<file path="src/rtl/acc_exec_if.sv">
// Instruction, branch, memory and architectural-state signals of the accumulator execution unit.
interface acc_exec_if #(
    parameter int unsigned W    = 8,
    parameter int unsigned NREG = 8
);
    localparam int unsigned RW = $clog2(NREG);

    logic          in_valid;
    logic          in_ready;
    logic [3:0]    in_op;
    logic [RW-1:0] in_reg;
    logic          done;
    logic          br_taken;
    logic [W-1:0]  br_target;
    logic          mem_req;
    logic          mem_we;
    logic [W-1:0]  mem_addr;
    logic [W-1:0]  mem_wdata;
    logic [W-1:0]  mem_rdata;
    logic          mem_ack;
    logic [W-1:0]  acc_out;
    logic          carry_out;
    logic          ovf_out;
    logic          zero_out;
    logic          halted;

    modport master (
        output in_valid, in_op, in_reg, mem_rdata, mem_ack,
        input  in_ready, done, br_taken, br_target, mem_req, mem_we, mem_addr, mem_wdata,
        input  acc_out, carry_out, ovf_out, zero_out, halted
    );

    modport slave (
        input  in_valid, in_op, in_reg, mem_rdata, mem_ack,
        output in_ready, done, br_taken, br_target, mem_req, mem_we, mem_addr, mem_wdata,
        output acc_out, carry_out, ovf_out, zero_out, halted
    );
endinterface

</file>
<file path="src/rtl/acc_exec_unit.sv">
// Single-issue accumulator execution unit: register file, ALU with carry/overflow flags,
// branch evaluation and a blocking load/store port.
module acc_exec_unit #(
    parameter int unsigned W    = 8,
    parameter int unsigned NREG = 8
) (
    input  logic       clk,
    input  logic       rst_n,
    acc_exec_if.slave  bus
);
    typedef enum logic [1:0] {StIdle, StMem, StHalted} state_e;

    localparam logic [3:0] OpPull  = 4'h0;
    localparam logic [3:0] OpIncr  = 4'h1;
    localparam logic [3:0] OpPush  = 4'h2;
    localparam logic [3:0] OpMatch = 4'h3;
    localparam logic [3:0] OpLdr   = 4'h4;
    localparam logic [3:0] OpStor  = 4'h5;
    localparam logic [3:0] OpSuba  = 4'h6;
    localparam logic [3:0] OpSub   = 4'h7;
    localparam logic [3:0] OpBne   = 4'h8;
    localparam logic [3:0] OpClr   = 4'h9;
    localparam logic [3:0] OpMin   = 4'hA;
    localparam logic [3:0] OpBeq   = 4'hB;
    localparam logic [3:0] OpAddo  = 4'hC;
    localparam logic [3:0] OpAddi  = 4'hD;
    localparam logic [3:0] OpAddz  = 4'hE;
    localparam logic [3:0] OpHalt  = 4'hF;

    state_e       state_q;
    logic [W-1:0] acc_q;
    logic         c_q, v_q;
    logic [W-1:0] rf_q [NREG];
    logic         done_q, br_taken_q;
    logic [W-1:0] br_target_q;
    logic         mem_req_q, mem_we_q;
    logic [W-1:0] mem_addr_q, mem_wdata_q;

    logic [W-1:0] opnd;
    logic [W-1:0] acc_d;
    logic         c_d, v_d;
    logic         rf_we;
    logic [W-1:0] rf_wdata;
    logic         br_taken_d;
    logic [W:0]   sum, diff;

    assign opnd = rf_q[bus.in_reg];

    always_comb begin
        acc_d      = acc_q;
        c_d        = c_q;
        v_d        = v_q;
        rf_we      = 1'b0;
        rf_wdata   = acc_q;
        br_taken_d = 1'b0;
        sum        = '0;
        // diff[W] is the borrow out of ACC - R[r]
        diff       = {1'b0, acc_q} - {1'b0, opnd};
        case (bus.in_op)
            OpPull:  rf_we = 1'b1;
            OpIncr: begin
                sum          = {1'b0, acc_q} + (W+1)'(1);
                {c_d, acc_d} = sum;
            end
            OpPush:  acc_d = opnd;
            OpMatch: acc_d = {{(W-1){1'b0}}, acc_q == opnd};
            OpSuba:  acc_d = diff[W] ? (opnd - acc_q) : diff[W-1:0];
            OpSub: begin
                acc_d = diff[W-1:0];
                c_d   = ~diff[W];
            end
            OpBne:   br_taken_d = (acc_q != '0);
            OpClr: begin
                rf_we    = 1'b1;
                rf_wdata = '0;
            end
            OpMin: begin
                acc_d = diff[W-1:0];
                v_d   = (acc_q[W-1] != opnd[W-1]) && (diff[W-1] != acc_q[W-1]);
            end
            OpBeq:   br_taken_d = (acc_q == '0);
            OpAddo: begin
                sum          = {1'b0, acc_q} + {1'b0, opnd};
                {c_d, acc_d} = sum;
            end
            OpAddi: begin
                sum          = {1'b0, acc_q} + {1'b0, opnd} + (W+1)'(c_q);
                {c_d, acc_d} = sum;
            end
            OpAddz: begin
                sum          = {1'b0, acc_q} + (W+1)'(c_q);
                {c_d, acc_d} = sum;
            end
            default: ;
        endcase
    end

    always_ff @(posedge clk or negedge rst_n) begin
        if (!rst_n) begin
            state_q     <= StIdle;
            acc_q       <= '0;
            c_q         <= 1'b0;
            v_q         <= 1'b0;
            done_q      <= 1'b0;
            br_taken_q  <= 1'b0;
            br_target_q <= '0;
            mem_req_q   <= 1'b0;
            mem_we_q    <= 1'b0;
            mem_addr_q  <= '0;
            mem_wdata_q <= '0;
            for (int i = 0; i < NREG; i++) rf_q[i] <= '0;
        end else begin
            done_q     <= 1'b0;
            br_taken_q <= 1'b0;
            case (state_q)
                StIdle: begin
                    if (bus.in_valid) begin
                        br_target_q <= opnd;
                        case (bus.in_op)
                            OpLdr, OpStor: begin
                                state_q     <= StMem;
                                mem_req_q   <= 1'b1;
                                mem_we_q    <= (bus.in_op == OpStor);
                                mem_addr_q  <= opnd;
                                mem_wdata_q <= acc_q;
                            end
                            OpHalt: begin
                                state_q <= StHalted;
                                done_q  <= 1'b1;
                            end
                            default: begin
                                acc_q      <= acc_d;
                                c_q        <= c_d;
                                v_q        <= v_d;
                                br_taken_q <= br_taken_d;
                                done_q     <= 1'b1;
                                if (rf_we) rf_q[bus.in_reg] <= rf_wdata;
                            end
                        endcase
                    end
                end
                StMem: begin
                    if (bus.mem_ack) begin
                        if (!mem_we_q) acc_q <= bus.mem_rdata;
                        mem_req_q <= 1'b0;
                        done_q    <= 1'b1;
                        state_q   <= StIdle;
                    end
                end
                StHalted: ;
                default: state_q <= StIdle;
            endcase
        end
    end

    assign bus.in_ready  = (state_q == StIdle);
    assign bus.done      = done_q;
    assign bus.br_taken  = br_taken_q;
    assign bus.br_target = br_target_q;
    assign bus.mem_req   = mem_req_q;
    assign bus.mem_we    = mem_we_q;
    assign bus.mem_addr  = mem_addr_q;
    assign bus.mem_wdata = mem_wdata_q;
    assign bus.acc_out   = acc_q;
    assign bus.carry_out = c_q;
    assign bus.ovf_out   = v_q;
    assign bus.zero_out  = (acc_q == '0);
    assign bus.halted    = (state_q == StHalted);
endmodule
</file>
<file path="src/flat_wrapper.sv">
// flat-port wrapper written by rule: the top's interface ports become plain ports
module acc_exec_unit_flat 
#(
    parameter int unsigned W    = 8,
    parameter int unsigned NREG = 8
)
  (clk, rst_n, bus_in_valid, bus_in_op, bus_in_reg, bus_mem_rdata, bus_mem_ack, bus_in_ready, bus_done, bus_br_taken, bus_br_target, bus_mem_req, bus_mem_we, bus_mem_addr, bus_mem_wdata, bus_acc_out, bus_carry_out, bus_ovf_out, bus_zero_out, bus_halted);
  acc_exec_if #(.W(W), .NREG(NREG)) bus_i ();
  input  logic clk;
  input  logic rst_n;
  input wire logic [$bits(bus_i.in_valid)-1:0] bus_in_valid;
  input wire logic [$bits(bus_i.in_op)-1:0] bus_in_op;
  input wire logic [$bits(bus_i.in_reg)-1:0] bus_in_reg;
  input wire logic [$bits(bus_i.mem_rdata)-1:0] bus_mem_rdata;
  input wire logic [$bits(bus_i.mem_ack)-1:0] bus_mem_ack;
  output wire logic [$bits(bus_i.in_ready)-1:0] bus_in_ready;
  output wire logic [$bits(bus_i.done)-1:0] bus_done;
  output wire logic [$bits(bus_i.br_taken)-1:0] bus_br_taken;
  output wire logic [$bits(bus_i.br_target)-1:0] bus_br_target;
  output wire logic [$bits(bus_i.mem_req)-1:0] bus_mem_req;
  output wire logic [$bits(bus_i.mem_we)-1:0] bus_mem_we;
  output wire logic [$bits(bus_i.mem_addr)-1:0] bus_mem_addr;
  output wire logic [$bits(bus_i.mem_wdata)-1:0] bus_mem_wdata;
  output wire logic [$bits(bus_i.acc_out)-1:0] bus_acc_out;
  output wire logic [$bits(bus_i.carry_out)-1:0] bus_carry_out;
  output wire logic [$bits(bus_i.ovf_out)-1:0] bus_ovf_out;
  output wire logic [$bits(bus_i.zero_out)-1:0] bus_zero_out;
  output wire logic [$bits(bus_i.halted)-1:0] bus_halted;
  assign bus_i.in_valid = bus_in_valid;
  assign bus_i.in_op = bus_in_op;
  assign bus_i.in_reg = bus_in_reg;
  assign bus_i.mem_rdata = bus_mem_rdata;
  assign bus_i.mem_ack = bus_mem_ack;
  assign bus_in_ready = bus_i.in_ready;
  assign bus_done = bus_i.done;
  assign bus_br_taken = bus_i.br_taken;
  assign bus_br_target = bus_i.br_target;
  assign bus_mem_req = bus_i.mem_req;
  assign bus_mem_we = bus_i.mem_we;
  assign bus_mem_addr = bus_i.mem_addr;
  assign bus_mem_wdata = bus_i.mem_wdata;
  assign bus_acc_out = bus_i.acc_out;
  assign bus_carry_out = bus_i.carry_out;
  assign bus_ovf_out = bus_i.ovf_out;
  assign bus_zero_out = bus_i.zero_out;
  assign bus_halted = bus_i.halted;
  acc_exec_unit #(.W(W), .NREG(NREG)) u_core (.clk(clk), .rst_n(rst_n), .bus(bus_i));
endmodule
</file>
<file path="config.mk">
export PLATFORM = ihp-sg13g2
export DESIGN_NAME = acc_exec_unit_flat
export DESIGN_NICKNAME = d
export VERILOG_FILES = /design/src/rtl/acc_exec_if.sv /design/src/rtl/acc_exec_unit.sv /design/src/flat_wrapper.sv
export SDC_FILE = /design/constraint.sdc
export NUM_CORES = 1
export LEC_CHECK = 0
export ABC_CLOCK_PERIOD_IN_PS = 2600
export BUFFER_PORTS_ARGS = -buffer_cell sg13g2_buf_2
export CORE_UTILIZATION = 35
export CTS_CLUSTER_SIZE = 5
export DETAILED_ROUTE_END_ITERATION = 8
export RECOVER_POWER = 100
export SYNTH_ARGS = -nofsm -noshare
export SYNTH_HDL_FRONTEND = slang
export SYNTH_SLANG_ARGS = --single-unit
</file>
<file path="constraint.sdc">
create_clock -name clk -period 2.6 [get_ports clk]
set_input_delay 0.52 -clock clk [delete_from_list [all_inputs] [get_ports clk]]
set_output_delay 0.52 -clock clk [all_outputs]
set_load 0.02 [all_outputs]
</file>
---- After elaboration in Yosys (flattened, before gate mapping) ----
Index checks and enable logic that the tools add are counted.
word-level totals
  bits of input ports ..................... 19
  output and inout port bits .............. 41
  word-level logic and storage cells ...... 110
  flip-flop bits (word level) ............. 104
cells by class
  reduce and logical (&&, ||, !) cells .... 20
  muxes and demuxes ....................... 32
  add/subtract/negate cells ............... 6
  equality and inequality tests ........... 27
  bitwise logic cells ..................... 4
  order comparisons ....................... 2
operators by type and width
  cell                                                                    number
  8-bit 2-to-1 mux                                                        9
  64-bit bitwise mux                                                      1
  8-bit one-hot mux with 8 select lines                                   1
  4-bit equality test (second input constant)                             8
  8-bit binary-select mux with 3-bit select                               1
  8-bit demux with 3-bit select                                           1
  4-bit AND reduction                                                     5
  4-bit by 3-bit equality test with 1-bit output (second input constant)  4
  8-bit one-hot mux with 2 select lines                                   1
  1-bit 2-to-1 mux                                                        10
  8-bit by 1-bit adder with 9-bit output                                  1
  8-bit by 1-bit adder with 9-bit output (second input constant)          1
  8-bit by 8-bit adder with 9-bit output                                  1
  9-bit by 1-bit adder with 9-bit output                                  1
  9-bit by 2-bit != test with 1-bit output (second input constant)        1
  8-bit by 8-bit subtractor with 9-bit output                             1
  4-bit by 2-bit equality test with 1-bit output (second input constant)  2
  8-bit equality test                                                     1
  8-bit logical NOT                                                       1
  2-bit != test (second input constant)                                   4
  8-bit nonzero test                                                      1
  8-bit subtractor                                                        1
  1-bit one-hot mux with 2 select lines                                   3
  2-bit one-hot mux with 3 select lines                                   1
  23 further kinds                                                        30

---- Longest topological paths before layout ----
Gate-level depths: netlist of the first run.
  depth after elaboration ................. 10
  mapped depth ............................ 17
  gate-level depth less buffers ........... 11

---- Worst setup path after synthesis of the first run ----
OpenSTA, ideal clock, no wires.
  path kind ............................... input to register
  from .................................... input bus_in_reg[2]
  to ...................................... register u_core.acc_q[7], in the netlist u_core.bus.acc_out[7]
  setup slack ............................. 181 ps
  arrival ................................. 2299 ps
  library setup time ...................... 120 ps
  path buffers ............................ 4
  required time ........................... 2480 ps
  stages on the path ...................... 15
  cell sequence ........................... buf_16 -> buf_16 -> mux2_1 -> mux2_1 -> a221oi_1 -> buf_4 -> nand2b_1 -> nand3_1 -> a221oi_1 -> buf_2 -> mux2_1 -> a22oi_1 -> a21oi_2 -> or4_1 -> nand4_1
on the way
  word-level cells in the longest chain between the ends .. 10
  elaborated cells between the ends (all ways) .. 13
  those cells by class .................... 4 x add/sub; 8 x mux; 1 x bitwise
ends and longest elaborated chain
  element                                                                     line                                      source
  start: declaration                                                          flat_wrapper.sv:13                        input wire logic [$bits(bus_i.in_reg)-1:0] bus_in_reg;
  3-bit NOT with 4-bit output (not written as such) *                         acc_exec_unit.sv:47                       assign opnd = rf_q[bus.in_reg];
  8-bit binary-select mux with 3-bit select *                                 acc_exec_unit.sv:47
  8-bit 2-to-1 mux (not written as such) * (2 in series)                      acc_exec_unit.sv:47
  8-bit by 8-bit adder with 9-bit output (tied with other cells)              acc_exec_unit.sv:83, acc_exec_unit.sv:87
  9-bit by 1-bit adder with 9-bit output or 8-bit 2-to-1 mux (tied branches)  acc_exec_unit.sv:87, acc_exec_unit.sv:67
  8-bit one-hot mux with 8 select lines *                                     acc_exec_unit.sv:59                       case (bus.in_op)
  8-bit 2-to-1 mux *                                                          acc_exec_unit.sv:119                      case (bus.in_op)
  8-bit 2-to-1 mux *                                                          acc_exec_unit.sv:117                      if (bus.in_valid) begin
  8-bit one-hot mux with 2 select lines *                                     acc_exec_unit.sv:115                      case (state_q)
  end signal: assignment                                                      acc_exec_unit.sv:144                      if (!mem_we_q) acc_q <= bus.mem_rdata;
  end: declaration                                                            acc_exec_unit.sv:31                       logic [W-1:0] acc_q;
Mark *: on every way between the ends. The rest lies on a longest branch, timed or not. The select of a mux whose other input is x is not followed.
A chain may end at the register's enable or synchronous reset.

---- Final worst setup path of the first run ----
  from .................................... input bus_in_reg[0]
  to ...................................... register u_core.acc_q[0], in the netlist u_core.bus.acc_out[0]
The elaborated chain is that of the path after synthesis.

==> results.cfg, run 1 <==
[global_route]
grt_antenna_before_repair = 0
grt_overflow = 0
grt_start_max_net_pins = 17
first_global_vias = 6654
grtUsageTotal = 0.07917
grt_pass1_wl_um = 46880

[routing]
wl_metal2_um = 14650
vias = 6659
metal4_length_um = 1391
ant_nets = 0
wl_per_cell_um = 30.99
route.detailed.drc = 0
drtPass1Iterations = 5
dr_wl_metal3_um = 14410
drt_iter0_markers = 428
vias_per_cell = 6.760
routed_wl_um = 30520

[clock_tree]
cts_root_buf = buf_8
cts_tree = built
cts_buffers = 17
htreeDepth = 4
post-cts-setup-buffer-count = 0
clockBufferDepth = 2
cts_resized = 0
postCtsHoldBufs = 0
clock_latency_ns = 0.30
cts.clk_slew.worst_paths_ns = 0.04
cts.sinks = 104

[yosys]
syn_area_sq_um = 12830
synth_nets = 826
synth.distinct_cells = 36
seq_area_frac_synth = 0.3970
synth_seq_cells = 104
yosysTopAreaCell = dfrbpq_1
avgSynthCellArea_sq_um = 15.90
netlist_instances = 807
synth_common_cells = dfrbpq_1, mux2_1, o21ai_1, nand2_1, buf_1
synth_top_area_share = 0.3970
ys_top_cells_by_area = dfrbpq_1, mux2_1, o21ai_1, nand2_1, buf_1
synth_most_common_cell = dfrbpq_1
yosysWarningCount = 1
synth_ff_type = dfrbpq_1

[die]
die_w_um = 226.5
die-height_um = 226.5
core-area_sq_um = 36110
initial_core_util = 0.3554
fp-row-count = 50
nWellTaps = 0
io_pins = 60
die_area_sq_um = 51300

[critical_path]
cp_common_cell = buf_1
slowest_delay_ns = 0.28
cp.arrival_ns = 2.64
critPathKind = in2reg
crit_fanout = 7
crit_chain = buf_2, buf_1, buf_1, mux4_1, and2_1, a21oi_2, buf_1, xnor2_1, buf_1, nand4_1, nor4_1, a221oi_1, a22oi_1, mux2_1
cp-start-kind = primary input
required_ns = 2.78
critPathSlowestCell = mux4_1
end_kind = register

[timing]
fmax_ghz = 0.4066
slew_violations = 0
worstMarginPinSlew_ns = 0.4724
rsz0062_at_grt = no
max_slew_margin = 0.8116
final.setup_skew_ns = 0.006045
period_minus_slack_ns = 2.459
drv_fanout = 1
layout_worst_path_cycle_share = 0.9459
hold_viol = 0
finalSetupViolations = 0
fin_tns_setup_ns = 0
fin_ws_ns = 0.1407

[hold_path]
hold_class = reg2reg

[place]
dpl_cell_area_sq_um = 13970
io_buffers = 59
dp_hpwl_um = 23850
post-place-ws_ns = -0.1419
gp_congestion = 0.5194

[power]
vdd_drop_max_mv = 17.19
p_per_area_nw_per_um2 = 451.7
pwr-share-clk = 0.218
p_sw_frac = 0.3120
pwr-share-seq = 0.441
p_sw_w = 0.002059
combPwrFrac = 0.340
p_int_w = 0.004538
power_leakage_nw = 1412

[finish]
syn2layout_area_growth_pct = 13.81
fin_nets = 998
drive_gt1_frac = 0.05888
final_cell_area_sq_um = 14610
antenna_cells = 0
n_fill_cell = 2295

[outcome]
violations = max-fanout violations
outcome = finished with violations

[flow_run]
maxCapViolations = 0
## power groups by stage
stage | clock network [W] | registers, W | logic, W
3_5_place_dp | 0 | 0.00294 | 0.00226
6_report | 0.00144 | 0.00291 | 0.00225
4_1_cts | 0.00146 | 0.00292 | 0.00228
3_3_place_gp | 0 | 0.00294 | 0.00224
5_1_grt | 0.00152 | 0.00295 | 0.00247
2_1_floorplan | 0 | 0.00295 | 0.00145
## metrics by stage
step / std cells / hold slack (ns) / power (W) / util
floorplan: 807 / 0.2968 / 0.004402 / -
global placement: 960 / 0.2733 / 0.005179 / 0.3868
CTS: 985 / 0.2851 / 0.006652 / 0.4088
finish: 985 / 0.2783 / 0.006598 / 0.4045
detailed placement: 960 / 0.2760 / 0.005200 / 0.3868
global route: 985 / 0.2977 / 0.006936 / 0.4045
## placed cells by master, fill, tap and decap left out, drive strengths merged, types with 26 or more instances in the layout
master    n
a21oi    34
a221oi   26
and2     29
buf     252
dfrbpq  104
inv      33
mux2     92
nand2    72
nand3    32
nor2     49
o21ai    81
## routing by layer
| layer | share of wire | global-route usage |
|---|---|---|
| Metal4 | 0.046 | 0.001878 |
| Metal5 | 0.0024 | 0.0005426 |
| Metal2 | 0.48 | 0.1895 |
| Metal3 | 0.47 | 0.1306 |
## worst max-delay path, delay by kind of cell
| kind | cells | cell delay [ns] |
|---|---|---|
| compound gates | 3 | 0.35 |
| mux | 2 | 0.39 |
| simple gates | 3 | 0.47 |
| xor+xnor | 1 | 0.14 |
| buf+inv | 5 | 0.79 |
## kinds of logic (layout without fill, tap and decap cells)
family          count (synthesis)  count (layout)  synth area share
mux                            98              98            0.1479
xor+xnor                       23              23           0.02602
compound gates                175             175            0.1436
simple gates                  300             300            0.2111
buf+inv                       107             285           0.07437
flops                         104             104            0.3970
## flip-flops by register name, indices dropped and copies added (netlist names), 2 cells and up
name and flops:
u_core.bus.acc_out 8, u_core.bus.br_target 8, u_core.bus.mem_addr 8, u_core.bus.mem_wdata 8, u_core.rf_q 64, u_core.state_q 2
## path summary, 6_finish.rpt
kind,startpoint,endpoint,slack (ns),cells past startpoint
worst max register to register,u_core.rf_q[9],u_core.bus.acc_out[7],0.41,13
worst min-delay path,u_core.bus.br_target[7],u_core.bus.br_target[7],0.28,2
worst max-delay path,bus_in_reg[0],u_core.bus.acc_out[0],0.14,14
worst min register to register,u_core.bus.br_target[7],u_core.bus.br_target[7],0.28,2
min in group asynchronous,rst_n,u_core.bus.acc_out[4],0.62,1
max in group asynchronous,rst_n,u_core.bus.mem_wdata[5],1.25,4
## area by class of cell
| class | instances | area [sq um] | share of cell area |
|---|---|---|---|
| repair buffers | 235 | 1805 | 0.1236 |
| clock buffers | 17 | 749.3 | 0.05130 |
| flip-flops and latches | 104 | 5095 | 0.3488 |
| multi-input cells | 596 | 6775 | 0.4639 |
| inverters | 25 | 137.9 | 0.009441 |
| clock inverters | 8 | 43.55 | 0.002981 |
No activity file was read; power rests on OpenSTA's default activity.
==> inputs of run 2 (changes only) <==
--- a/config.mk
+++ b/config.mk
@@ -7,10 +7,15 @@
 export LEC_CHECK = 0
 export ABC_CLOCK_PERIOD_IN_PS = 2600
 export BUFFER_PORTS_ARGS = -buffer_cell sg13g2_buf_2
+export CELL_PAD_IN_SITES_DETAIL_PLACEMENT = 0
+export CELL_PAD_IN_SITES_GLOBAL_PLACEMENT = 1
 export CORE_UTILIZATION = 35
 export CTS_CLUSTER_SIZE = 5
 export DETAILED_ROUTE_END_ITERATION = 8
+export PLACE_DENSITY_LB_ADDON = 0.1
 export RECOVER_POWER = 100
+export REMOVE_ABC_BUFFERS = 1
+export SETUP_SLACK_MARGIN = 0.1
 export SYNTH_ARGS = -nofsm -noshare
 export SYNTH_HDL_FRONTEND = slang
 export SYNTH_SLANG_ARGS = --single-unit
==> run 2 against run 1 <==
The run still ends with max-fanout violations unresolved. Sequential power barely moved. Worst hold slack improved by 0.0018 ns. Utilization decreased by 0.10 points. Combinational power about the same. Global-route usage rose by 0.67 points. Setup slack improved by 0.028 ns. Final area down 0.25%. Via count shrank 0.89%. Largest cell class unchanged.
==> results.cfg, run 2 (synthesis gave the netlist of run 1 again) <==
[global_route]
grt_antenna_before_repair = 0
grt_pass1_wl_um = 49550
grt_overflow = 0
first_global_vias = 6681
grtUsageTotal = 0.08589
grt_start_max_net_pins = 17

[finish]
regMostFlops = u_core.rf_q
final_common_cell = buf_1
largest_register_ffs = 64
layout_common_cells = buf_1, dfrbpq_1, mux2_1
drive_gt1_frac = 0.05834
antenna_cells = 0
syn2layout_area_growth_pct = 13.53
fin_nets = 990
final_cell_area_sq_um = 14570

[critical_path]
cp.arrival_ns = 2.62
cp-start-kind = primary input
crit_chain = buf_2, mux2_1, mux2_1, a221oi_1, buf_1, nand2b_1, nand3_1, a221oi_1, mux2_1, a22oi_1, buf_1, a21oi_1, or4_1, nand4_1
slowest_delay_ns = 0.24
critPathKind = in2reg
path_buf_inv = 3
critPathSlowestCell = a221oi_1
crit_fanout = 7
end_kind = register
required_ns = 2.79
path_delay_family = compound AO/OA/AOI/OAI gates
rrSetupSlack_ns = 0.39
cp_common_cell = mux2_1

[clock_tree]
cts_buffers = 17
postCtsHoldBufs = 0
clockBufferDepth = 2
htreeDepth = 4
cts.clk_slew.worst_paths_ns = 0.03
cts_tree = built
clock_latency_ns = 0.31
cts_root_buf = buf_8
cts.sinks = 104

[power]
vdd_drop_max_mv = 10.71
power_leakage_nw = 1414
p_per_area_nw_per_um2 = 453.4

[place]
dpl_cell_area_sq_um = 13830
io_buffers = 59
post-place-ws_ns = -0.1900
dp_hpwl_um = 26560
gp_congestion = 0.4510

[timing]
fmax_ghz = 0.4113
finalSetupViolations = 0
worstMarginPinSlew_ns = 0.5469
layout_worst_path_cycle_share = 0.9352
fin_tns_setup_ns = 0
hold_viol = 0
slew_violations = 0
drv_fanout = 1
final.setup_skew_ns = 0.01543
rsz0062_at_grt = no
period_minus_slack_ns = 2.432
fin_ws_ns = 0.1684
max_slew_margin = 0.7819

[die]
die-height_um = 226.5
initial_core_util = 0.3554
fp-row-count = 50
nWellTaps = 0
io_pins = 60
die_w_um = 226.5
core-area_sq_um = 36110
die_area_sq_um = 51300

[outcome]
violations = max-fanout violations
outcome = finished with violations

[routing]
drt_iter0_markers = 339
ant_nets = 0
routed_wl_um = 33150
vias_per_cell = 6.755
wl_per_cell_um = 33.93
vias = 6600
drtPass1Iterations = 4
route.detailed.drc = 0

[flow_run]
maxCapViolations = 0

[hold_path]
hold_class = reg2reg
-- run 2: worst min-delay path, stage by stage, from the launching register on --
cell	delay [ns]
dfrbpq_1	0.18
nand2_1	0.03
o21ai_1	0.04
-- run 2: path summary, 6_finish.rpt --
| kind | endpoint | depth (start not counted) | from |
|---|---|---|---|
| min | u_core.bus.br_target[7] | 2 | u_core.bus.br_target[7] |
| min in group asynchronous | u_core.rf_q[48] | 1 | rst_n |
| min reg2reg | u_core.bus.br_target[7] | 2 | u_core.bus.br_target[7] |
| max | u_core.bus.acc_out[7] | 14 | bus_in_reg[2] |
| max in group asynchronous | u_core.rf_q[37] | 4 | rst_n |
| max reg2reg | u_core.bus.acc_out[7] | 13 | u_core.rf_q[41] |
-- run 2: metal layers --
layer   vias to the layer above  GRT usage  wire length, um
Metal5                        -          0                0
Metal4                        0   0.001451             1204
Metal3                      177     0.1355            14590
Metal2                     3144     0.2149            17350
Metal1                     3279          -                -
-- run 2: cell type report --
cell class,instances,area [sq um]
clock inverter,8,43.55
sequential,104,5095
timing repair buffer,227,1765
multi-input combinational,596,6779
clock buffer,17,749.3
inverter,25,137.9
fill,2288,21540
-- run 2: metrics by stage --
stage | hold slack, ns | util | power (W) | std cells
after global placement | 0.2727 | 0.3830 | 0.005226 | 946
after CTS | 0.2842 | 0.4050 | 0.006693 | 971
after global routing | 0.2964 | 0.4035 | 0.006982 | 977
final | 0.2801 | 0.4035 | 0.006606 | 977
after floorplan | 0.2968 | - | 0.004263 | 725
after detailed placement | 0.2758 | 0.3830 | 0.005247 | 946
-- run 2: what timing repair did --
action | in CTS | in global routing
setup buffers | 0 | 6
gates resized for setup | 0 | 4
setup endpoints to repair | 0 | 9
-- run 2: where the power goes --
part,internal [W],switching (W)
logic,0.000876,0.00139
registers,0.00273,0.000186
clock network,0.000932,0.000496
==> inputs of run 3 (changes only) <==
--- a/config.mk
+++ b/config.mk
@@ -5,7 +5,7 @@
 export SDC_FILE = /design/constraint.sdc
 export NUM_CORES = 1
 export LEC_CHECK = 0
-export ABC_CLOCK_PERIOD_IN_PS = 2600
+export ABC_CLOCK_PERIOD_IN_PS = 3050
 export BUFFER_PORTS_ARGS = -buffer_cell sg13g2_buf_2
 export CELL_PAD_IN_SITES_DETAIL_PLACEMENT = 0
 export CELL_PAD_IN_SITES_GLOBAL_PLACEMENT = 1
==> constraint.sdc (replaced) <==
create_clock -name clk -period 3.05 [get_ports clk]
set_input_delay 0.61 -clock clk [delete_from_list [all_inputs] [get_ports clk]]
set_output_delay 0.61 -clock clk [all_outputs]
set_load 0.02 [all_outputs]
==> run 3 against run 2 <==
The run still ends with max-fanout violations unresolved. Critical path type unchanged. Clock power decreased by 14%. Cell count down 7.1%. Sequential power decreased by 15%. Die area stayed put. Total power shrank 16%. Final area decreased by 4.0%. Setup slack better by 0.090 ns. Sequential share of layout area is 1.5 points higher. Via count is 3.8% lower. Non-clock buffer count shrank 69. Clock skew fell by 0.011 ns. Register-to-register slack improved by 0.33 ns.
==> results.cfg, run 3 (synthesis gave the netlist of run 1 again) <==
[global_route]
first_global_vias = 6466
grt_pass1_wl_um = 48770
grt_overflow = 0
grtUsageTotal = 0.08480
grt_start_max_net_pins = 17
grt_antenna_before_repair = 0

[die]
nWellTaps = 0
die_w_um = 226.5
fp-row-count = 50
die-height_um = 226.5
initial_core_util = 0.3554
die_area_sq_um = 51300
core-area_sq_um = 36110
io_pins = 60

[finish]
layout_common_cells = buf_1, dfrbpq_1, mux2_1
final_common_cell = buf_1
largest_register_ffs = 64
drive_gt1_frac = 0.04295
regMostFlops = u_core.rf_q
syn2layout_area_growth_pct = 8.978
fin_nets = 921
antenna_cells = 0
n_fill_cell = 2300

[clock_tree]
cts.sinks = 104
cts.clk_slew.worst_paths_ns = 0.03
cts_root_buf = buf_8
post-cts-setup-buffer-count = 0
cts_tree = built
clock_latency_ns = 0.30
cts_resized = 0
clockBufferDepth = 2
postCtsHoldBufs = 0
htreeDepth = 4
cts_buffers = 17

[critical_path]
regToRegEndpoint = u_core.bus.acc_out[7]
end_kind = register
crit_chain = buf_1, buf_1, mux2_1, mux4_1, o21ai_1, and4_1, o21ai_1, nand3_1, and3_2, a21o_1, a21oi_1, nor4_1, a22oi_1
path_buf_inv = 2
rr_startpoint = u_core.rf_q[18]
required_ns = 3.22
crit_fanout = 8
rrSetupSlack_ns = 0.72
cp-start-kind = primary input
critPathKind = in2reg
path_delay_family = compound AO/OA/AOI/OAI gates
ff2ff_path_depth = 11
slowest_delay_ns = 0.30
critPathSlowestCell = o21ai_1
cp.arrival_ns = 2.96

[timing]
final.setup_skew_ns = 0.004658
worstMarginPinSlew_ns = 0.4852
layout_worst_path_cycle_share = 0.9154
max_slew_margin = 0.8065
period_minus_slack_ns = 2.792
finalSetupViolations = 0
timing.hold.ws_ns = 0.2783
slew_violations = 0
drv_fanout = 1
rsz0062_at_grt = no
fin_tns_setup_ns = 0
fmax_ghz = 0.3582
hold_viol = 0

[routing]
dr_wl_metal3_um = 14440
vias = 6348
wl_per_cell_um = 35.76
metal4_length_um = 1101
wl_metal2_um = 16930
highest-signal-layer = Metal4
drt_iter0_markers = 406
drtPass1Iterations = 4
ant_nets = 0
vias_per_cell = 6.991
route.detailed.drc = 0
routed_wl_um = 32470

[place]
io_buffers = 59
dp_hpwl_um = 25620
gp_congestion = 0.4701

[power]
vdd_drop_max_mv = 8.078
power_leakage_nw = 1449
p_per_area_nw_per_um2 = 396.2

[outcome]
outcome = finished with violations
violations = max-fanout violations

[hold_path]
min-delay-start = u_core.bus.mem_wdata[7]
hold_class = reg2reg
holdPathStages = 2
hold-path-endpoint = u_core.bus.mem_wdata[7]

[flow_run]
maxCapViolations = 0
-- run 3: changes by cell type in the layout (fill, tap and decap cells not counted), moves of 2 or more --
cell	before	now
nor2_1	46	48
buf_1	195	143
nor2_2	3	1
buf_4	3	0
buf_8	4	2
buf_2	26	14
-- run 3: per-stage QoR --
| step | instance area [sq um] | utilization | cells | setup slack (ns) | power (W) |
|---|---|---|---|---|---|
| 3_5_place_dp | 13290 | 0.3682 | 883 | 0.03883 | 0.004372 |
| 4_1_cts | 14090 | 0.3902 | 908 | 0.3597 | 0.005615 |
| 6_report | 13990 | 0.3873 | 908 | 0.2579 | 0.005541 |
| 3_3_place_gp | 13290 | 0.3682 | 883 | 0.05719 | 0.004360 |
| 5_1_grt | 13990 | 0.3873 | 908 | 0.1090 | 0.005840 |
| 2_1_floorplan | 12020 | - | 725 | 0.3327 | 0.003634 |
-- run 3: tightest hold or removal path: stages, from the launching register on --
cell,delay (ns)
dfrbpq_1,0.17
nand2_1,0.03
o21ai_1,0.04
-- run 3: power breakdown --
group | internal, W | switching [W]
logic | 0.000674 | 0.00116
registers | 0.00232 | 0.000160
clock network | 0.000793 | 0.000431
-- run 3: worst max path at each step --
stage | to | cells after the start | slack, ns | from
5_1_grt | u_core.bus.acc_out[7] | 13 | 0.11 | bus_in_reg[2]
3_3_place_gp | u_core.bus.acc_out[4] | 14 | 0.06 | bus_in_reg[0]
4_1_cts | u_core.bus.acc_out[4] | 13 | 0.36 | bus_in_reg[2]
6_report | u_core.bus.acc_out[4] | 13 | 0.26 | bus_in_reg[2]
2_1_floorplan | u_core.bus.acc_out[7] | 11 | 0.33 | bus_in_reg[2]
3_5_place_dp | u_core.bus.acc_out[4] | 13 | 0.04 | bus_in_reg[2]
-- run 3: area by class of cell --
class | instances | area, sq um | area share
multi-input cells | 596 | 6771 | 0.4842
flip-flops and latches | 104 | 5095 | 0.3643
repair buffers | 158 | 1188 | 0.08498
clock buffers | 17 | 749.3 | 0.05358
inverters | 25 | 137.9 | 0.009860
clock inverters | 8 | 43.55 | 0.003114
-- run 3: routing by layer --
layer   vias up  track usage
Metal5        -            0
Metal4        0     0.001281
Metal3      169       0.1350
Metal2     3040       0.2107
Metal1     3139            -
